## config.mk

```make
export PLATFORM = ihp-sg13g2
export DESIGN_NAME = change_dispenser
export DESIGN_NICKNAME = d
export VERILOG_FILES = /design/src/rtl/change_dispenser.sv
export SDC_FILE = /design/constraint.sdc
export NUM_CORES = 1
export LEC_CHECK = 0
export BUFFER_PORTS_ARGS = -buffer_cell sg13g2_buf_4
export CAP_MARGIN = 10
export CORE_MARGIN = 17
export CORE_UTILIZATION = 55
export CTS_BUF_LIST = sg13g2_buf_16
export CTS_CLUSTER_SIZE = 7
export DETAILED_ROUTE_END_ITERATION = 10
export MAX_ROUTING_LAYER = Metal4
export PLACE_DENSITY = 0.89
export SLEW_MARGIN = 10
export SYNTH_ARGS = -nofsm -noshare
export SYNTH_HDL_FRONTEND = slang
export SYNTH_SLANG_ARGS = --single-unit
```

## constraint.sdc

```tcl
create_clock -name clk -period 2.37 [get_ports clk]
set_input_delay 0.1185 -clock clk [delete_from_list [all_inputs] [get_ports clk]]
set_output_delay 0.1185 -clock clk [all_outputs]
set_load 0.02 [all_outputs]
```

## src/rtl/change_dispenser.sv

```systemverilog
// Coin change dispenser: pays out an amount using greedy 5/2/1 zl selection
// from finite stocks, one coin at a time paced by the hopper handshake.
module change_dispenser #(
  parameter int STOCK_INIT = 8
) (
  input  logic       clk,
  input  logic       reset,
  input  logic       start,
  input  logic [3:0] change_in,
  input  logic       hopper_ready,
  input  logic       refill,
  output logic       coin5,
  output logic       coin2,
  output logic       coin1,
  output logic       busy,
  output logic       done,
  output logic       error,
  output logic [3:0] shortfall,
  output logic [2:0] dbg_state
);

  // Handshake: start/refill are only looked at in IDLE; each coin is one
  // PULSE cycle, and the FSM waits in WAIT until hopper_ready is seen high.
  typedef enum logic [2:0] {
    S_IDLE   = 3'd0,
    S_SELECT = 3'd1,
    S_PULSE  = 3'd2,
    S_WAIT   = 3'd3,
    S_DONE   = 3'd4
  } state_t;

  typedef enum logic [1:0] {
    C_NONE = 2'd0,
    C_5    = 2'd1,
    C_2    = 2'd2,
    C_1    = 2'd3
  } coin_t;

  localparam logic [3:0] INIT = 4'(STOCK_INIT);

  state_t     state, next_state;
  coin_t      chosen, pick;
  logic [3:0] remaining;
  logic [3:0] stock5, stock2, stock1;

  // Greedy choice: largest coin that fits and is still in stock.
  always_comb begin
    pick = C_NONE;
    if (remaining >= 4'd5 && stock5 != 4'd0)      pick = C_5;
    else if (remaining >= 4'd2 && stock2 != 4'd0) pick = C_2;
    else if (remaining >= 4'd1 && stock1 != 4'd0) pick = C_1;
  end

  always_ff @(posedge clk) begin
    if (reset) state <= S_IDLE;
    else       state <= next_state;
  end

  always_comb begin
    next_state = state;
    case (state)
      S_IDLE:   if (start) next_state = S_SELECT;
      S_SELECT: begin
        if (remaining != 4'd0 && pick != C_NONE) next_state = S_PULSE;
        else                                     next_state = S_DONE;
      end
      S_PULSE:  next_state = S_WAIT;
      S_WAIT:   if (hopper_ready) next_state = S_SELECT;
      S_DONE:   next_state = S_IDLE;
      default:  next_state = S_IDLE;
    endcase
  end

  always_ff @(posedge clk) begin
    if (reset) begin
      remaining <= 4'd0;
      stock5    <= INIT;
      stock2    <= INIT;
      stock1    <= INIT;
      chosen    <= C_NONE;
      error     <= 1'b0;
      shortfall <= 4'd0;
    end else begin
      case (state)
        S_IDLE: begin
          // Refill lands first so a simultaneous start sees the full stock.
          if (refill) begin
            stock5 <= INIT;
            stock2 <= INIT;
            stock1 <= INIT;
          end
          if (start) begin
            remaining <= change_in;
            error     <= 1'b0;
            shortfall <= 4'd0;
          end
        end
        S_SELECT: begin
          if (remaining != 4'd0) begin
            if (pick != C_NONE) begin
              chosen <= pick;
            end else begin
              error     <= 1'b1;
              shortfall <= remaining;
            end
          end
        end
        S_PULSE: begin
          case (chosen)
            C_5: begin
              remaining <= remaining - 4'd5;
              stock5    <= stock5 - 4'd1;
            end
            C_2: begin
              remaining <= remaining - 4'd2;
              stock2    <= stock2 - 4'd1;
            end
            C_1: begin
              remaining <= remaining - 4'd1;
              stock1    <= stock1 - 4'd1;
            end
            default: ;
          endcase
        end
        default: ;
      endcase
    end
  end

  always_comb begin
    coin5     = (state == S_PULSE) && (chosen == C_5);
    coin2     = (state == S_PULSE) && (chosen == C_2);
    coin1     = (state == S_PULSE) && (chosen == C_1);
    busy      = (state != S_IDLE);
    done      = (state == S_DONE);
    dbg_state = state;
  end

endmodule
```

## ihp-sg13g2_excerpts/config.mk

```make
# Excerpt of ihp-sg13g2/config.mk
# A value set with ?= is a default, which the design's own settings replace.
export DONT_USE_CELLS += \
sg13g2_lgcp_1 \
sg13g2_sighold \
sg13g2_slgcp_1 \
sg13g2_dfrbp_2
export IO_PLACER_V ?= Metal2
export IO_PLACER_H ?= Metal3
export CORE_MARGIN ?= 17.5
export PLACE_DENSITY ?= 0.65
export MIN_ROUTING_LAYER    ?= Metal2
export MAX_ROUTING_LAYER    ?= Metal5
```

## ihp-sg13g2_excerpts/tech.lef

```lef
# Excerpt of ihp-sg13g2/lef/sg13g2_tech.lef
LAYER Metal2
  TYPE ROUTING ;
  DIRECTION VERTICAL ;
  PITCH 0.48 ;
  WIDTH 0.20 ;
END Metal2
LAYER Metal3
  TYPE ROUTING ;
  DIRECTION HORIZONTAL ;
  PITCH 0.42 ;
  WIDTH 0.20 ;
END Metal3
LAYER Metal4
  TYPE ROUTING ;
  DIRECTION VERTICAL ;
  PITCH 0.48 ;
  WIDTH 0.20 ;
END Metal4
LAYER Metal5
  TYPE ROUTING ;
  DIRECTION HORIZONTAL ;
  PITCH 0.42 ;
  WIDTH 0.20 ;
END Metal5
# Excerpt of ihp-sg13g2/lef/sg13g2_stdcell.lef
SITE CoreSite
  CLASS CORE ;
  SIZE 0.48 BY 3.78 ;
END CoreSite
```

## ihp-sg13g2_excerpts/setRC.tcl

```tcl
# Excerpt of ihp-sg13g2/setRC.tcl
# Resistance in kohm and capacitance in pF, per um of wire. Final timing uses extracted values instead.
set_layer_rc -layer Metal2 -resistance 2.53519E-03 -capacitance 1.69121E-04
set_layer_rc -layer Metal3 -resistance 1.54329E-03 -capacitance 1.82832E-04
set_layer_rc -layer Metal4 -resistance 6.31424E-04 -capacitance 1.66454E-04
set_layer_rc -layer Metal5 -resistance 6.84051E-04 -capacitance 8.57431E-05
set_wire_rc -signal -resistance 2.07259E-03 -capacitance 1.73072E-04
set_wire_rc -clock -resistance 2.48603E-03 -capacitance 1.44812E-04
```

## ihp-sg13g2_excerpts/cells.lib

```liberty
/* Excerpt of the cell library that the flow read, with its values unchanged. It holds, for a
   selection of cell families, the type with the most total area after synthesis (run 1). It also
   covers part of the worst setup path after layout (run 1). Delay tables are given for some arcs of
   that path. Of an arc's conditions, only those that set its delay on the path are kept. The other
   tables are samples, cut to their first index points. Everything else is left out. */
/* ihp-sg13g2/lib/sg13g2_stdcell_typ_1p20V_25C.lib */
library (sg13g2_stdcell_typ_1p20V_25C) {
  delay_model : table_lookup;
  capacitive_load_unit (1,pf);
  leakage_power_unit : "1pW";
  time_unit : "1ns";
  voltage_unit : "1V";
  nom_temperature : 25;
  nom_voltage : 1.2;
  operating_conditions (sg13g2_stdcell_typ_1p20V_25C) {
    process : 1;
    temperature : 25;
    voltage : 1.2;
  }
  power_lut_template (POWER_7x7ds1) {
    variable_1 : input_transition_time;
    variable_2 : total_output_net_capacitance;
  }
  lu_table_template (TIMING_DELAY_7x7ds1) {
    variable_1 : input_net_transition;
    variable_2 : total_output_net_capacitance;
  }
  power_lut_template (passive_POWER_7x1ds1) {
    variable_1 : input_transition_time;
  }
  cell (sg13g2_a21oi_1) {
    area : 9.072;
    cell_leakage_power : 114.477;
    pin (Y) {
      direction : "output";
      function : "!((A1*A2)+B1)";
    }
    pin (A1) {
      direction : "input";
      capacitance : 0.00301392;
      rise_capacitance : 0.00298592;
      fall_capacitance : 0.00304192;
    }
    pin (A2) {
      direction : "input";
      capacitance : 0.00304949;
      rise_capacitance : 0.00309582;
      fall_capacitance : 0.00300316;
    }
    pin (B1) {
      direction : "input";
      capacitance : 0.00287829;
      rise_capacitance : 0.0029488;
      fall_capacitance : 0.00280779;
    }
  }
  cell (sg13g2_dfrbpq_1) {
    area : 48.9888;
    cell_leakage_power : 510.516;
    pin (Q) {
      direction : "output";
      function : "IQ";
      timing () {
        related_pin : "CLK";
        timing_sense : non_unate;
        timing_type : rising_edge;
        cell_fall (TIMING_DELAY_7x7ds1) {
          index_1 ("0.0186, 0.0966, 0.174, 0.3294, 0.6408, 1.263, 2.5074");
          index_2 ("0.001, 0.0234, 0.039, 0.0648, 0.108, 0.18, 0.3");
          values ( \
            "0.154285, 0.209118, 0.243731, 0.300859, 0.396453, 0.555453, 0.820278", \
            "0.191894, 0.246853, 0.281603, 0.338701, 0.434144, 0.593605, 0.857955", \
            "0.217177, 0.272107, 0.306819, 0.363899, 0.459339, 0.618299, 0.883161", \
            "0.253708, 0.308658, 0.343414, 0.400468, 0.495945, 0.654813, 0.919667", \
            "0.304544, 0.359502, 0.394272, 0.451322, 0.546755, 0.705678, 0.97054", \
            "0.373717, 0.428682, 0.463415, 0.520528, 0.615938, 0.774976, 1.03977", \
            "0.460282, 0.51517, 0.549932, 0.607023, 0.702482, 0.861511, 1.12629" \
          );
        }
      }
    }
    pin (CLK) {
      direction : "input";
      capacitance : 0.00276968;
      rise_capacitance : 0.00296935;
      fall_capacitance : 0.00253673;
      internal_power () {
        rise_power (passive_POWER_7x1ds1) {
          index_1 ("0.0186, 0.0966, 0.174");
          values ( \
            "0.0110468, 0.0106605, 0.0106869" \
          );
        }
      }
    }
    pin (D) {
      direction : "input";
      capacitance : 0.00141962;
      rise_capacitance : 0.00140953;
      fall_capacitance : 0.00142972;
    }
    pin (RESET_B) {
      direction : "input";
      capacitance : 0.00508666;
      rise_capacitance : 0.00509659;
      fall_capacitance : 0.00507838;
    }
    ff (IQ,IQN) {
      clear : "RESET_B'";
      clocked_on : "CLK";
      next_state : "D";
    }
  }
  cell (sg13g2_mux2_1) {
    area : 18.144;
    cell_leakage_power : 246.339;
    pin (X) {
      direction : "output";
      function : "(!S*A0)+(S*A1)";
      timing () {
        related_pin : "S";
        timing_sense : negative_unate;
        timing_type : combinational;
        when : "(A0 * !A1)";
        cell_rise (TIMING_DELAY_7x7ds1) {
          index_1 ("0.0186, 0.0966, 0.174, 0.3294, 0.6408, 1.263, 2.5074");
          index_2 ("0.001, 0.0234, 0.039, 0.0648, 0.108, 0.18, 0.3");
          values ( \
            "0.115562, 0.184804, 0.228487, 0.300162, 0.420002, 0.619189, 0.950864", \
            "0.148863, 0.218209, 0.261906, 0.333675, 0.453421, 0.652689, 0.984593", \
            "0.169573, 0.238893, 0.282511, 0.354227, 0.473924, 0.673092, 1.00505", \
            "0.198968, 0.268352, 0.312032, 0.383808, 0.503451, 0.702602, 1.03451", \
            "0.239616, 0.309238, 0.352924, 0.424786, 0.544443, 0.743686, 1.07545", \
            "0.291374, 0.361519, 0.405289, 0.477068, 0.596893, 0.796155, 1.12786", \
            "0.354329, 0.426147, 0.46997, 0.541779, 0.661602, 0.861093, 1.19323" \
          );
        }
      }
      internal_power () {
        related_pin : "S";
        rise_power (POWER_7x7ds1) {
          index_1 ("0.0186, 0.0966");
          index_2 ("0.001, 0.0234");
          values ( \
            "0.00907677, 0.00945737", \
            "0.00898543, 0.00934673" \
          );
        }
      }
    }
    pin (A0) {
      direction : "input";
      capacitance : 0.00278055;
      rise_capacitance : 0.00282301;
      fall_capacitance : 0.00273808;
    }
    pin (A1) {
      direction : "input";
      capacitance : 0.00288461;
      rise_capacitance : 0.0029269;
      fall_capacitance : 0.00284232;
    }
    pin (S) {
      direction : "input";
      capacitance : 0.00505031;
      rise_capacitance : 0.00509659;
      fall_capacitance : 0.00500403;
    }
  }
  cell (sg13g2_nor3_2) {
    area : 16.3296;
    pin (Y) {
      direction : "output";
      function : "!(A+B+C)";
      timing () {
        related_pin : "A";
        timing_sense : negative_unate;
        timing_type : combinational;
        cell_rise (TIMING_DELAY_7x7ds1) {
          index_1 ("0.0186, 0.0966, 0.174, 0.3294, 0.6408, 1.263, 2.5074");
          index_2 ("0.001, 0.0468, 0.078, 0.1296, 0.216, 0.36, 0.6");
          values ( \
            "0.0698204, 0.274513, 0.411829, 0.638429, 1.01783, 1.65016, 2.70379", \
            "0.0948904, 0.301871, 0.439684, 0.66699, 1.04692, 1.67923, 2.73304", \
            "0.109775, 0.323608, 0.461461, 0.688967, 1.06903, 1.70201, 2.75691", \
            "0.128533, 0.362803, 0.502901, 0.731004, 1.11134, 1.74478, 2.79978", \
            "0.149125, 0.428172, 0.57874, 0.814054, 1.19694, 1.83053, 2.88534", \
            "0.168562, 0.527175, 0.698296, 0.957682, 1.35908, 2.00138, 3.05584", \
            "0.199321, 0.666973, 0.881741, 1.18385, 1.63132, 2.31513, 3.39595" \
          );
        }
      }
    }
    pin (A) {
      direction : "input";
      capacitance : 0.00575969;
      rise_capacitance : 0.00569391;
      fall_capacitance : 0.00582547;
    }
    pin (B) {
      direction : "input";
      capacitance : 0.0057518;
      rise_capacitance : 0.00575015;
      fall_capacitance : 0.00575344;
    }
    pin (C) {
      direction : "input";
      capacitance : 0.00557185;
      rise_capacitance : 0.00574315;
      fall_capacitance : 0.00540054;
    }
  }
  cell (sg13g2_o21ai_1) {
    area : 9.072;
    cell_leakage_power : 126.64;
    pin (Y) {
      direction : "output";
      function : "!((A1+A2)*B1)";
    }
    pin (A1) {
      direction : "input";
      capacitance : 0.00337155;
      rise_capacitance : 0.00346418;
      fall_capacitance : 0.00327892;
    }
    pin (A2) {
      direction : "input";
      capacitance : 0.0033406;
      rise_capacitance : 0.00352754;
      fall_capacitance : 0.00315366;
    }
    pin (B1) {
      direction : "input";
      capacitance : 0.00320963;
      rise_capacitance : 0.00329962;
      fall_capacitance : 0.00311964;
    }
  }
}
```

Use of the excerpt's cells after synthesis (run 1)
{"lib_cell": "dfrbpq_1", "count": 26, "area_um2": 1273.7}
{"lib_cell": "mux2_1", "count": 9, "area_um2": 163.3}
{"lib_cell": "o21ai_1", "count": 16, "area_um2": 145.2}
{"lib_cell": "a21oi_1", "count": 15, "area_um2": 136.1}
{"lib_cell": "nor3_2", "count": 2, "area_um2": 32.7}
{"lib_cell": "other types (25)", "count": 130, "area_um2": 1204.6}
{"lib_cell": "all cells", "count": 198, "area_um2": 2955.5}

Worst setup path after layout (run 1), arc by arc
With extracted wires. A load is pins plus wire; the timer also models wire resistance, so a delay can differ from the table's value at that load.
{"block": "layout_launch", "path_kind": "reg-to-reg", "launch_clock_arrival_ns": 0.1317}
{"lib_cell": "dfrbpq_1", "pins": "CLK->Q", "edges": "rise->fall", "wire_delay_in_ns": 0.0000, "in_slew_ns": 0.0215, "output_load_pF": 0.0182, "cell_delay_ns": 0.1977, "out_arrival_ns": 0.3294}
{"lib_cell": "nor3_2", "pins": "A->Y", "edges": "fall->rise", "wire_delay_in_ns": 0.0002, "in_slew_ns": 0.0637, "output_load_pF": 0.0219, "cell_delay_ns": 0.1783, "out_arrival_ns": 0.5079}
{"lib_cell": "a22oi_1", "pins": "A2->Y", "edges": "rise->fall", "wire_delay_in_ns": 0.0002, "in_slew_ns": 0.1701, "output_load_pF": 0.0223, "cell_delay_ns": 0.2062, "out_arrival_ns": 0.7142}
{"lib_cell": "o21ai_1", "pins": "A2->Y", "edges": "fall->rise", "wire_delay_in_ns": 0.0003, "in_slew_ns": 0.1623, "output_load_pF": 0.0043, "cell_delay_ns": 0.1311, "out_arrival_ns": 0.8456}
{"lib_cell": "nand4_1", "pins": "B->Y", "edges": "rise->fall", "wire_delay_in_ns": 0.0000, "in_slew_ns": 0.0980, "output_load_pF": 0.0306, "cell_delay_ns": 0.3382, "out_arrival_ns": 1.1838}
{"lib_cell": "mux2_1", "pins": "S->X", "edges": "fall->rise", "wire_delay_in_ns": 0.0004, "in_slew_ns": 0.3548, "output_load_pF": 0.0020, "cell_delay_ns": 0.2053, "out_arrival_ns": 1.3895}
{"block": "layout_path_end", "arrival_ns": 1.3895, "t_required_ns": 2.3867, "setup_slack_ns": 0.9972}

==> flow_metrics.env, run 1 <==
export IMPL_combPwrFrac=0.130
export IMPL_pwr_share_clk=0.358
export IMPL_drv_cap=0
export IMPL_swShare=0.190
export IMPL_cp_end_kind="flop"
export IMPL_postPlaceCellArea_um2=3400
export IMPL_drive_gt1_frac=0.135
export IMPL_grt_pass1_wl_um=9110
export IMPL_rows=18
export IMPL_root_buffer="buf_16"
export IMPL_htreeDepth=2
export IMPL_pwr_share_seq=0.511
export IMPL_antenna_diode_count=0
export IMPL_start_util=0.595
export IMPL_synth_area_leaders="dfrbpq_1 (43%), mux2_1 (5.5%), o21ai_1 (4.9%), a21oi_1 (4.6%), nor2_1 (3.7%)"
export IMPL_yosysWarningCount=1
export IMPL_cp_arrival_ns=1.39
export IMPL_worst_pin_slew_ns=0.355
export IMPL_drt_wl_total_um=5600
export IMPL_whs_path_depth=3
export IMPL_setup_viol=0
export IMPL_drt_vias_per_instance=5.92
export IMPL_fillers=237
export IMPL_fmax_mhz=728
export IMPL_outcome="finished, final reports clean"
export IMPL_reg2regPathDepth=5
export IMPL_hold_start="start"
export IMPL_design_area_um2=3640
export IMPL_grt_pass1_vias=1538
export IMPL_fin_tns_setup_ns=0
export IMPL_track_usage=0.0996
export IMPL_leakage_nw=104
export IMPL_switching_power_w=0.000232
export IMPL_yosys_cell_count_top_type="dfrbpq_1"
export IMPL_cp_required_ns=2.39
export IMPL_clk_latency_ns=0.13
export IMPL_post_synth_num_cell_types=30
export IMPL_intPower_w=0.000987
export IMPL_min_path_type="in2reg"
export IMPL_start_kind="flop"
export IMPL_synth_seq_area_share=0.431
export IMPL_wl_per_cell_um=22.3
export IMPL_hold_violations=0
export IMPL_cts_sinks=26
export IMPL_core_um2=4960
export IMPL_synth_top_area_cell="dfrbpq_1"
export IMPL_p_total_w=0.00122
export IMPL_die_x_um=107
export IMPL_cts_setup_buffers=0
export IMPL_syn_instance_count=198
export IMPL_ctsHoldBuffers=0
export IMPL_drtPass1Iterations=4
export IMPL_syn_area_um2=2960
export IMPL_ant_nets=0
export IMPL_ir_drop_uv=3990
export IMPL_final_cells=251
export IMPL_pin_count=22
export IMPL_fanout_violations=0
export IMPL_numPlacedInstances=244
export IMPL_critPathMaxFanout=5
export IMPL_area_delta_synth_final_pct=23.0
export IMPL_vias=1487
export IMPL_drc=0
export IMPL_tap_cells=0
export IMPL_min_period_over_period=0.579
export IMPL_clk_path_buf_depth=2
export IMPL_clk_pin_slew_ns=0.02
export IMPL_finalMaxSlewViolations=0
export IMPL_grt_ovfl_total=0
export IMPL_r2r_start="stock5[1]$_SDFFE_PP0P_"
export IMPL_die_area_um2=11500
export IMPL_cts_tree="built"
export IMPL_first_iter_violations=144
export IMPL_synth_common_cells="dfrbpq_1 (26), o21ai_1 (16), a21oi_1 (15), nor2_1 (15), nand2_1 (14)"
export IMPL_crit_start="stock5[1]$_SDFFE_PP0P_"
export IMPL_rsz0062_at_grt="false"
export IMPL_syn_area_per_cell_um2=14.9
export IMPL_antenna_found_initial=0
export IMPL_numCtsBuffers=5
export IMPL_portBuffers=21
export IMPL_synthFlopType="dfrbpq_1"
export IMPL_final_nets=260
export IMPL_synth_top_area_frac=0.431
export IMPL_dieHeight_um=107
export IMPL_powerDensity_nw_per_um2=335
export IMPL_slew_headroom=0.858
export IMPL_path_class="reg2reg"
export IMPL_min_period_ns=1.37
export IMPL_whs_ns=0.192
export IMPL_grt_max_degree=9
export IMPL_place_congestion=0.585
export IMPL_synth_seq_cells=26
export IMPL_dp_hpwl_um=4230
export IMPL_fin_skew_ns=0.00223
export IMPL_cts_resized=0
-- critical path, stage by stage (launching register included) --
cell and delay (ns):
dfrbpq_1 0.20, nor3_2 0.18, a22oi_1 0.21, o21ai_1 0.13, nand4_1 0.34, mux2_1 0.21
-- cell families after synthesis --
logic type,after synthesis,share of synthesized area
multiplexers,9,0.0553
other,1,0.00246
AND/OR/NAND/NOR,92,0.287
flip-flops,26,0.431
XOR/XNOR,1,0.00491
AO/OA/AOI/OAI,44,0.151
buffers and inverters,25,0.0681
-- final cells by class --
| cell class | count | area [um^2] | share of cell area |
|---|---|---|---|
| tie | 26 | 189 | 0.0519 |
| clock inverter | 2 | 10.9 | 0.00299 |
| clock buffer | 5 | 227 | 0.0624 |
| inverter | 13 | 70.8 | 0.0195 |
| multi-input combinational | 146 | 1470 | 0.405 |
| sequential | 26 | 1270 | 0.350 |
| timing repair buffer | 33 | 392 | 0.108 |
-- through the flow --
stage / utilization / worst slack, ns
2_1_floorplan: - / 1.28
3_3_place_gp: 0.685 / 1.08
3_5_place_dp: 0.685 / 1.04
4_1_cts: 0.732 / 1.01
5_1_grt: 0.732 / 0.862
6_report: 0.732 / 0.997
-- state kept, by name, indices dropped and copies added (netlist names) --
| signal | flops |
|---|---|
| stock1 | 4 |
| dbg_state | 3 |
| stock5 | 4 |
| stock2 | 4 |
| chosen | 2 |
| shortfall | 4 |
| error | 1 |
| remaining | 4 |
-- routing by layer --
metal / global-route usage / wire [um] / up-vias
Metal4: 0 / 136 / 0
Metal5: - / 0 / -
Metal2: 0.192 / 3140 / 667
Metal3: 0.105 / 2330 / 33
Metal1: - / - / 787
-- path summary, 6_finish.rpt --
kind / endpoint / slack [ns]
hold reg to reg: stock5[2]$_SDFFE_PP0P_ / 0.32
setup reg to reg: shortfall[1]$_SDFFE_PP0P_ / 1.0
setup / recovery: shortfall[1]$_SDFFE_PP0P_ / 1.0
hold / removal: dbg_state[0]$_SDFFE_PP0P_ / 0.19
-- power by group through the flow --
stage / Clock, W / Sequential, W / Combinational [W]
after floorplan: 0 / 0.000623 / 0.000120
after global placement: 0 / 0.000627 / 0.000151
after detailed placement: 0 / 0.000627 / 0.000154
after CTS: 0.000440 / 0.000623 / 0.000157
after global routing: 0.000454 / 0.000625 / 0.000175
final: 0.000437 / 0.000624 / 0.000159
-- cells in the final DEF, fill, tap and decap left out --
cell	n
or2_1	6
nor2b_1	8
nand2_2	1
nor4_2	1
nor3_1	9
a221oi_1	4
a21o_1	3
buf_16	5
nor4_1	5
a21oi_2	1
and3_1	2
tiehi	26
buf_1	12
nand2_1	14
and2_1	5
nand2b_1	7
buf_4	21
inv_1	15
nand4_1	3
nor2_1	15
xnor2_1	1
dfrbpq_1	26
nor3_2	2
or3_1	2
nor2_2	3
nand3b_1	1
o21ai_1	16
a21oi_1	15
a22oi_1	5
nand3_1	8
mux2_1	9
(Power assumes the default switching activity.)
==> run 2, diff against run 1 <==
--- a/config.mk
+++ b/config.mk
@@ -5,10 +5,11 @@
 export SDC_FILE = /design/constraint.sdc
 export NUM_CORES = 1
 export LEC_CHECK = 0
+export ABC_AREA = 1
 export BUFFER_PORTS_ARGS = -buffer_cell sg13g2_buf_4
 export CAP_MARGIN = 10
 export CORE_MARGIN = 17
-export CORE_UTILIZATION = 55
+export CORE_UTILIZATION = 52
 export CTS_BUF_LIST = sg13g2_buf_16
 export CTS_CLUSTER_SIZE = 7
 export DETAILED_ROUTE_END_ITERATION = 10
==> constraint.sdc (replaced) <==
create_clock -name clk -period 1.2 [get_ports clk]
set_input_delay 0.06 -clock clk [delete_from_list [all_inputs] [get_ports clk]]
set_output_delay 0.06 -clock clk [all_outputs]
set_load 0.02 [all_outputs]
==> run 2 against run 1 <==
  * Combinational power rose to 10 times the previous value
  * Critical path type unchanged
  * Non-clock buffer count up 11
  * First-iteration DRC count down 9.0%
  * Clock-buffer cell count unchanged
  * Cell count up 14%
  * Highest routed layer unchanged
==> flow_metrics.env, run 2 <==
export IMPL_outcome="finished, final reports clean"
export IMPL_endpoint="error$_SDFFE_PP0P_"
export IMPL_dieHeight_um=108
export IMPL_pin_count=22
export IMPL_root_buffer="buf_16"
export IMPL_numCtsBuffers=5
export IMPL_switching_power_w=0.00138
export IMPL_final_cell_mix="nand2_1 (42), tiehi (26), nor2_1 (25)"
export IMPL_combPwrFrac=0.391
export IMPL_portBuffers=21
export IMPL_worst_pin_slew_ns=0.181
export IMPL_path_class="reg2reg"
export IMPL_cts_tree="built"
export IMPL_synth_top_area_frac=0.448
export IMPL_min_period_over_period=0.935
export IMPL_yosys_cell_count_top_type="nand2_1"
export IMPL_cp_end_kind="flop"
export IMPL_wl_per_cell_um=18.9
export IMPL_place_congestion=0.578
export IMPL_reg2regPathDepth=9
export IMPL_timing_rr_end="error$_SDFFE_PP0P_"
export IMPL_drt_vias_per_instance=5.53
export IMPL_die_x_um=108
export IMPL_pwr_share_clk=0.206
export IMPL_grt_pass1_vias=1582
export IMPL_grt_max_degree=9
export IMPL_start_util=0.539
export IMPL_cts_sinks=26
export IMPL_tap_cells=0
export IMPL_drive_gt1_frac=0.158
export IMPL_min_period_ns=1.12
export IMPL_min_path_type="in2reg"
export IMPL_drv_cap=0
export IMPL_cp_required_ns=1.21
export IMPL_rows=19
export IMPL_r2r_start="remaining[1]$_SDFFE_PP0P_"
export IMPL_intPower_w=0.00280
export IMPL_syn_instance_count=214
export IMPL_first_iter_violations=131
export IMPL_post_synth_num_cell_types=27
export IMPL_crit_start="remaining[1]$_SDFFE_PP0P_"
export IMPL_setup_viol=0
export IMPL_design_area_um2=3720
export IMPL_clk_path_buf_depth=2
export IMPL_synth_area_leaders="dfrbpq_1 (45%), nand2_1 (11%), nor2_1 (7.7%), a21oi_1 (6.4%), o21ai_1 (5.7%)"
export IMPL_r2r_slack_ns=0.08
export IMPL_core_um2=5270
export IMPL_fin_skew_ns=0.00118
export IMPL_antenna_found_initial=0
export IMPL_synth_seq_cells=26
export IMPL_leakage_nw=117
export IMPL_finish_utilization=0.705
export IMPL_critPathMaxFanout=6
export IMPL_grt_pass1_wl_um=8950
export IMPL_powerDensity_nw_per_um2=1120
export IMPL_clk_pin_slew_ns=0.02
export IMPL_rsz0062_at_grt="true"
export IMPL_synth_common_cells="nand2_1 (45), nor2_1 (30), dfrbpq_1 (26)"
export IMPL_synth_seq_area_share=0.448
export IMPL_fanout_violations=0
export IMPL_vias=1576
export IMPL_yosysWarningCount=1
export IMPL_htreeDepth=2
export IMPL_syn_area_per_cell_um2=13.3
export IMPL_slew_headroom=0.928
export IMPL_antenna_diode_count=0
export IMPL_numPlacedInstances=273
export IMPL_drc=0
export IMPL_p_total_w=0.00418
export IMPL_ant_nets=0
export IMPL_drtPass1Iterations=4
export IMPL_finalMaxSlewViolations=0
export IMPL_synthFlopType="dfrbpq_1"
export IMPL_ir_drop_uv=12400
export IMPL_fin_tns_setup_ns=0
export IMPL_synth_top_area_cell="dfrbpq_1"
export IMPL_hold_start="reset"
export IMPL_postPlaceCellArea_um2=3410
export IMPL_layout_commonest_cell="nand2_1"
export IMPL_drt_wl_total_um=5390
export IMPL_fmax_mhz=892
export IMPL_track_usage=0.0964
export IMPL_start_kind="flop"
export IMPL_area_delta_synth_final_pct=30.7
export IMPL_clk_latency_ns=0.14
export IMPL_grt_ovfl_total=0
export IMPL_die_area_um2=11700
export IMPL_final_nets=294
export IMPL_hold_violations=0
export IMPL_cp_arrival_ns=1.13
export IMPL_pwr_share_seq=0.403
export IMPL_swShare=0.330
export IMPL_syn_area_um2=2840
export IMPL_final_cells=285
export IMPL_dp_hpwl_um=4120
## run 2: cell count changes after synthesis, moves of 5 or more
cell / before / now
and2_1: 5 / 0
nand2b_1: 7 / 1
nor2_1: 15 / 30
buf_4: 6 / 0
nand2_1: 14 / 45
inv_1: 13 / 23
or2_1: 6 / 0
a21oi_1: 15 / 20
mux2_1: 9 / 0
## run 2: logic make-up after synthesis
family | share of synthesized area
xor gates and xnor gates | 0.0153
DFF | 0.448
AOI/OAI and AO/OA | 0.149
other | 0.00255
buffers and inverters | 0.0682
and+or+nand+nor | 0.317
## run 2: through the flow
| stage | worst slack (ns) | hold WS, ns |
|---|---|---|
| 2_1_floorplan | 0.0860 | 0.116 |
| 3_3_place_gp | 0.0741 | 0.230 |
| 3_5_place_dp | 0.0566 | 0.236 |
| 4_1_cts | 0.0199 | 0.0920 |
| 5_1_grt | -0.0392 | 0.0994 |
| 6_report | 0.0784 | 0.0944 |
## run 2: worst min path at each step
stage	to	slack, ns	cells past startpoint
4_1_cts	dbg_state[1]$_SDFFE_PP0P_	0.09	2
5_1_grt	chosen[0]$_SDFFE_PP0P_	0.1	2
2_1_floorplan	chosen[1]$_SDFFE_PP0P_	0.12	1
3_3_place_gp	dbg_state[1]$_SDFFE_PP0P_	0.23	2
6_report	dbg_state[1]$_SDFFE_PP0P_	0.09	2
3_5_place_dp	dbg_state[1]$_SDFFE_PP0P_	0.24	2
## run 2: per-layer routing
| metal | vias up | global-route usage | wire length, um |
|---|---|---|---|
| Metal1 | 844 | - | - |
| Metal2 | 676 | 0.187 | 2940 |
| Metal3 | 56 | 0.0989 | 2160 |
| Metal4 | 0 | 0.00256 | 288 |
| Metal5 | - | - | 0 |
## run 2: critical path: stages, from the launching register on
cell and delay [ns]:
dfrbpq_1 0.23, nor2_2 0.11, nand3_1 0.12, nand2_1 0.08
nand2_1 0.09, nand2_2 0.07, nand2_2 0.07, nor2b_2 0.10
nor2_1 0.07, nor2_1 0.06
## run 2: final cells by class
| cell class | count | area, um^2 |
|---|---|---|
| clock buffers | 5 | 227 |
| clock inverters | 2 | 10.9 |
| fillers | 274 | 1550 |
| inverters | 25 | 143 |
| multi-input cells | 157 | 1400 |
| flip-flops and latches | 26 | 1280 |
| tie cells | 26 | 189 |
| repair buffers | 44 | 474 |
## run 2: what timing repair did
item	in CTS	in global routing
setup buffers	0	5
resized for setup	1	12
hold buffers	0	0
pin swaps	0	3
endpoints found under the setup margin	1	13
## run 2: power groups by stage
| stage | Combinational [W] | Sequential [W] | Clock (W) |
|---|---|---|---|
| finish | 0.00164 | 0.00168 | 0.000860 |
| global route | 0.00183 | 0.00171 | 0.000904 |
| CTS | 0.00154 | 0.00167 | 0.000878 |
| detailed placement | 0.00151 | 0.00168 | 0 |
| global placement | 0.00148 | 0.00167 | 0 |
| floorplan | 0.00105 | 0.00168 | 0 |
==> run 3, diff against run 2 <==
--- a/config.mk
+++ b/config.mk
@@ -5,7 +5,6 @@
 export SDC_FILE = /design/constraint.sdc
 export NUM_CORES = 1
 export LEC_CHECK = 0
-export ABC_AREA = 1
 export BUFFER_PORTS_ARGS = -buffer_cell sg13g2_buf_4
 export CAP_MARGIN = 10
 export CORE_MARGIN = 17
@@ -15,6 +14,7 @@
 export DETAILED_ROUTE_END_ITERATION = 10
 export MAX_ROUTING_LAYER = Metal4
 export PLACE_DENSITY = 0.89
+export SKIP_LAST_GASP = 1
 export SLEW_MARGIN = 10
 export SYNTH_ARGS = -nofsm -noshare
 export SYNTH_HDL_FRONTEND = slang
==> run 3 against run 2 <==
  * Critical path depth decreased by 4
  * Clock-buffer cell count did not move
  * Via count shrank 1.7%
  * Worst hold slack better by 0.050 ns
  * Non-clock buffer count is 5 higher
  * Register-to-register slack better by 0.03 ns
  * Maximum frequency is 2.6% higher
  * Clock skew barely moved
  * Die area grew 2.7%
  * Global-route usage is 0.20 points lower
  * Power decreased by 42%
  * Largest power group unchanged
==> flow_metrics.env, run 3 (synthesis results as in run 1) <==
export IMPL_antenna_found_initial=0
export IMPL_critPathMaxFanout=7
export IMPL_htreeDepth=2
export IMPL_place_congestion=0.595
export IMPL_grt_pass1_vias=1508
export IMPL_core_um2=5380
export IMPL_tap_cells=0
export IMPL_design_area_um2=3780
export IMPL_clk_latency_ns=0.14
export IMPL_wl_per_cell_um=21.0
export IMPL_worst_pin_slew_ns=0.212
export IMPL_finalMaxSlewViolations=0
export IMPL_dieHeight_um=109
export IMPL_min_period_ns=1.09
export IMPL_area_delta_synth_final_pct=28.1
export IMPL_clk_path_buf_depth=2
export IMPL_ant_nets=0
export IMPL_min_period_over_period=0.911
export IMPL_die_area_um2=12000
export IMPL_leakage_nw=123
export IMPL_cts_sinks=26
export IMPL_outcome="finished, final reports clean"
export IMPL_cp_end_kind="flop"
export IMPL_cp_required_ns=1.22
export IMPL_min_path_type="in2reg"
export IMPL_vias=1549
export IMPL_track_usage=0.0945
export IMPL_first_iter_violations=128
export IMPL_dp_hpwl_um=4480
export IMPL_metal4RoutedLength_um=208
export IMPL_drtPass1Iterations=4
export IMPL_pin_count=22
export IMPL_ir_drop_uv=6780
export IMPL_rows=19
export IMPL_rsz0062_at_grt="false"
export IMPL_grt_pass1_wl_um=9170
export IMPL_drt_vias_per_instance=5.80
export IMPL_antenna_diode_count=0
export IMPL_cts_tree="built"
export IMPL_postPlaceCellArea_um2=3500
export IMPL_fmax_mhz=914
export IMPL_fanout_violations=0
export IMPL_wl_metal2_um=3110
export IMPL_numCtsBuffers=5
export IMPL_hold_violations=0
export IMPL_cp_arrival_ns=1.11
export IMPL_fillers=256
export IMPL_powerDensity_nw_per_um2=642
export IMPL_drv_cap=0
export IMPL_portBuffers=21
export IMPL_drt_wl_total_um=5610
export IMPL_drc=0
export IMPL_grt_ovfl_total=0
export IMPL_setup_viol=0
export IMPL_die_x_um=109
export IMPL_layout_commonest_cell="tiehi"
export IMPL_slew_headroom=0.915
export IMPL_fin_skew_ns=0.00162
export IMPL_root_buffer="buf_16"
export IMPL_final_cell_mix="tiehi (26), dfrbpq_1 (25), buf_4 (23), buf_1 (23), o21ai_1 (16)"
export IMPL_dr_wl_metal3_um=2290
export IMPL_clk_pin_slew_ns=0.02
export IMPL_path_class="reg2reg"
export IMPL_grt_max_degree=9
export IMPL_start_util=0.550
export IMPL_final_nets=276
export IMPL_drive_gt1_frac=0.154
export IMPL_whs_ns=0.144
export IMPL_start_kind="flop"
[run 3: final timing paths]
kind	start	depth (start not counted)	slack (ns)	to
max	dbg_state[0]$_SDFFE_PP0P_	5	0.11	stock1[2]$_SDFFE_PP0P_
max reg2reg	dbg_state[0]$_SDFFE_PP0P_	5	0.11	stock1[2]$_SDFFE_PP0P_
min reg2reg	stock5[2]$_SDFFE_PP0P_	2	0.33	stock5[2]$_SDFFE_PP0P_
min	start	3	0.14	dbg_state[0]$_SDFFE_PP0P_
[run 3: routing by layer]
layer | global-route usage | vias up | part of all wire
Metal5 | - | - | 0
Metal3 | 0.0960 | 39 | 0.41
Metal2 | 0.187 | 688 | 0.55
Metal1 | - | 822 | -
Metal4 | 0 | 0 | 0.037
[run 3: what timing repair did]
item / 4_1_cts / 5_1_grt
setup buffers: 1 / 1
endpoints found under the hold margin: 0 / 0
hold buffers: 0 / 0
gates cloned: 0 / 0
pin swaps: 1 / 2
setup endpoints to repair: 5 / 10
gates resized for setup: 0 / 4
[run 3: final cells by class]
class                           instances  area [um^2]  share of cell area
Multi-Input combinational cell        146         1480               0.392
Clock buffer                            5          227              0.0599
Inverter                               13         70.8              0.0187
Tie cell                               26          189              0.0499
Sequential cell                        26         1280               0.337
Timing Repair Buffer                   49          528               0.140
Clock inverter                          2         10.9             0.00288
[run 3: through the flow]
| step | power, W | util | setup TNS (ns) | std cells | worst slack [ns] |
|---|---|---|---|---|---|
| 2_1_floorplan | 0.00147 | - | 0 | 223 | 0.111 |
| 3_3_place_gp | 0.00155 | 0.651 | -0.195 | 258 | -0.0397 |
| 3_5_place_dp | 0.00155 | 0.651 | -0.349 | 258 | -0.0764 |
| 4_1_cts | 0.00243 | 0.698 | 0 | 266 | 0.0143 |
| 5_1_grt | 0.00251 | 0.704 | 0 | 267 | 0.0155 |
| 6_report | 0.00243 | 0.704 | 0 | 267 | 0.106 |
[run 3: power breakdown]
group          switching, W  total (W)  internal, W
registers         0.0000264    0.00123      0.00121
clock network      0.000251   0.000863     0.000612
logic              0.000182   0.000333     0.000151
[run 3: critical path: stages, from the launching register on]
cell	delay, ns
dfrbpq_1	0.24
nor2_2	0.12
nand4_1	0.20
or3_1	0.20
xnor2_1	0.09
and3_1	0.13
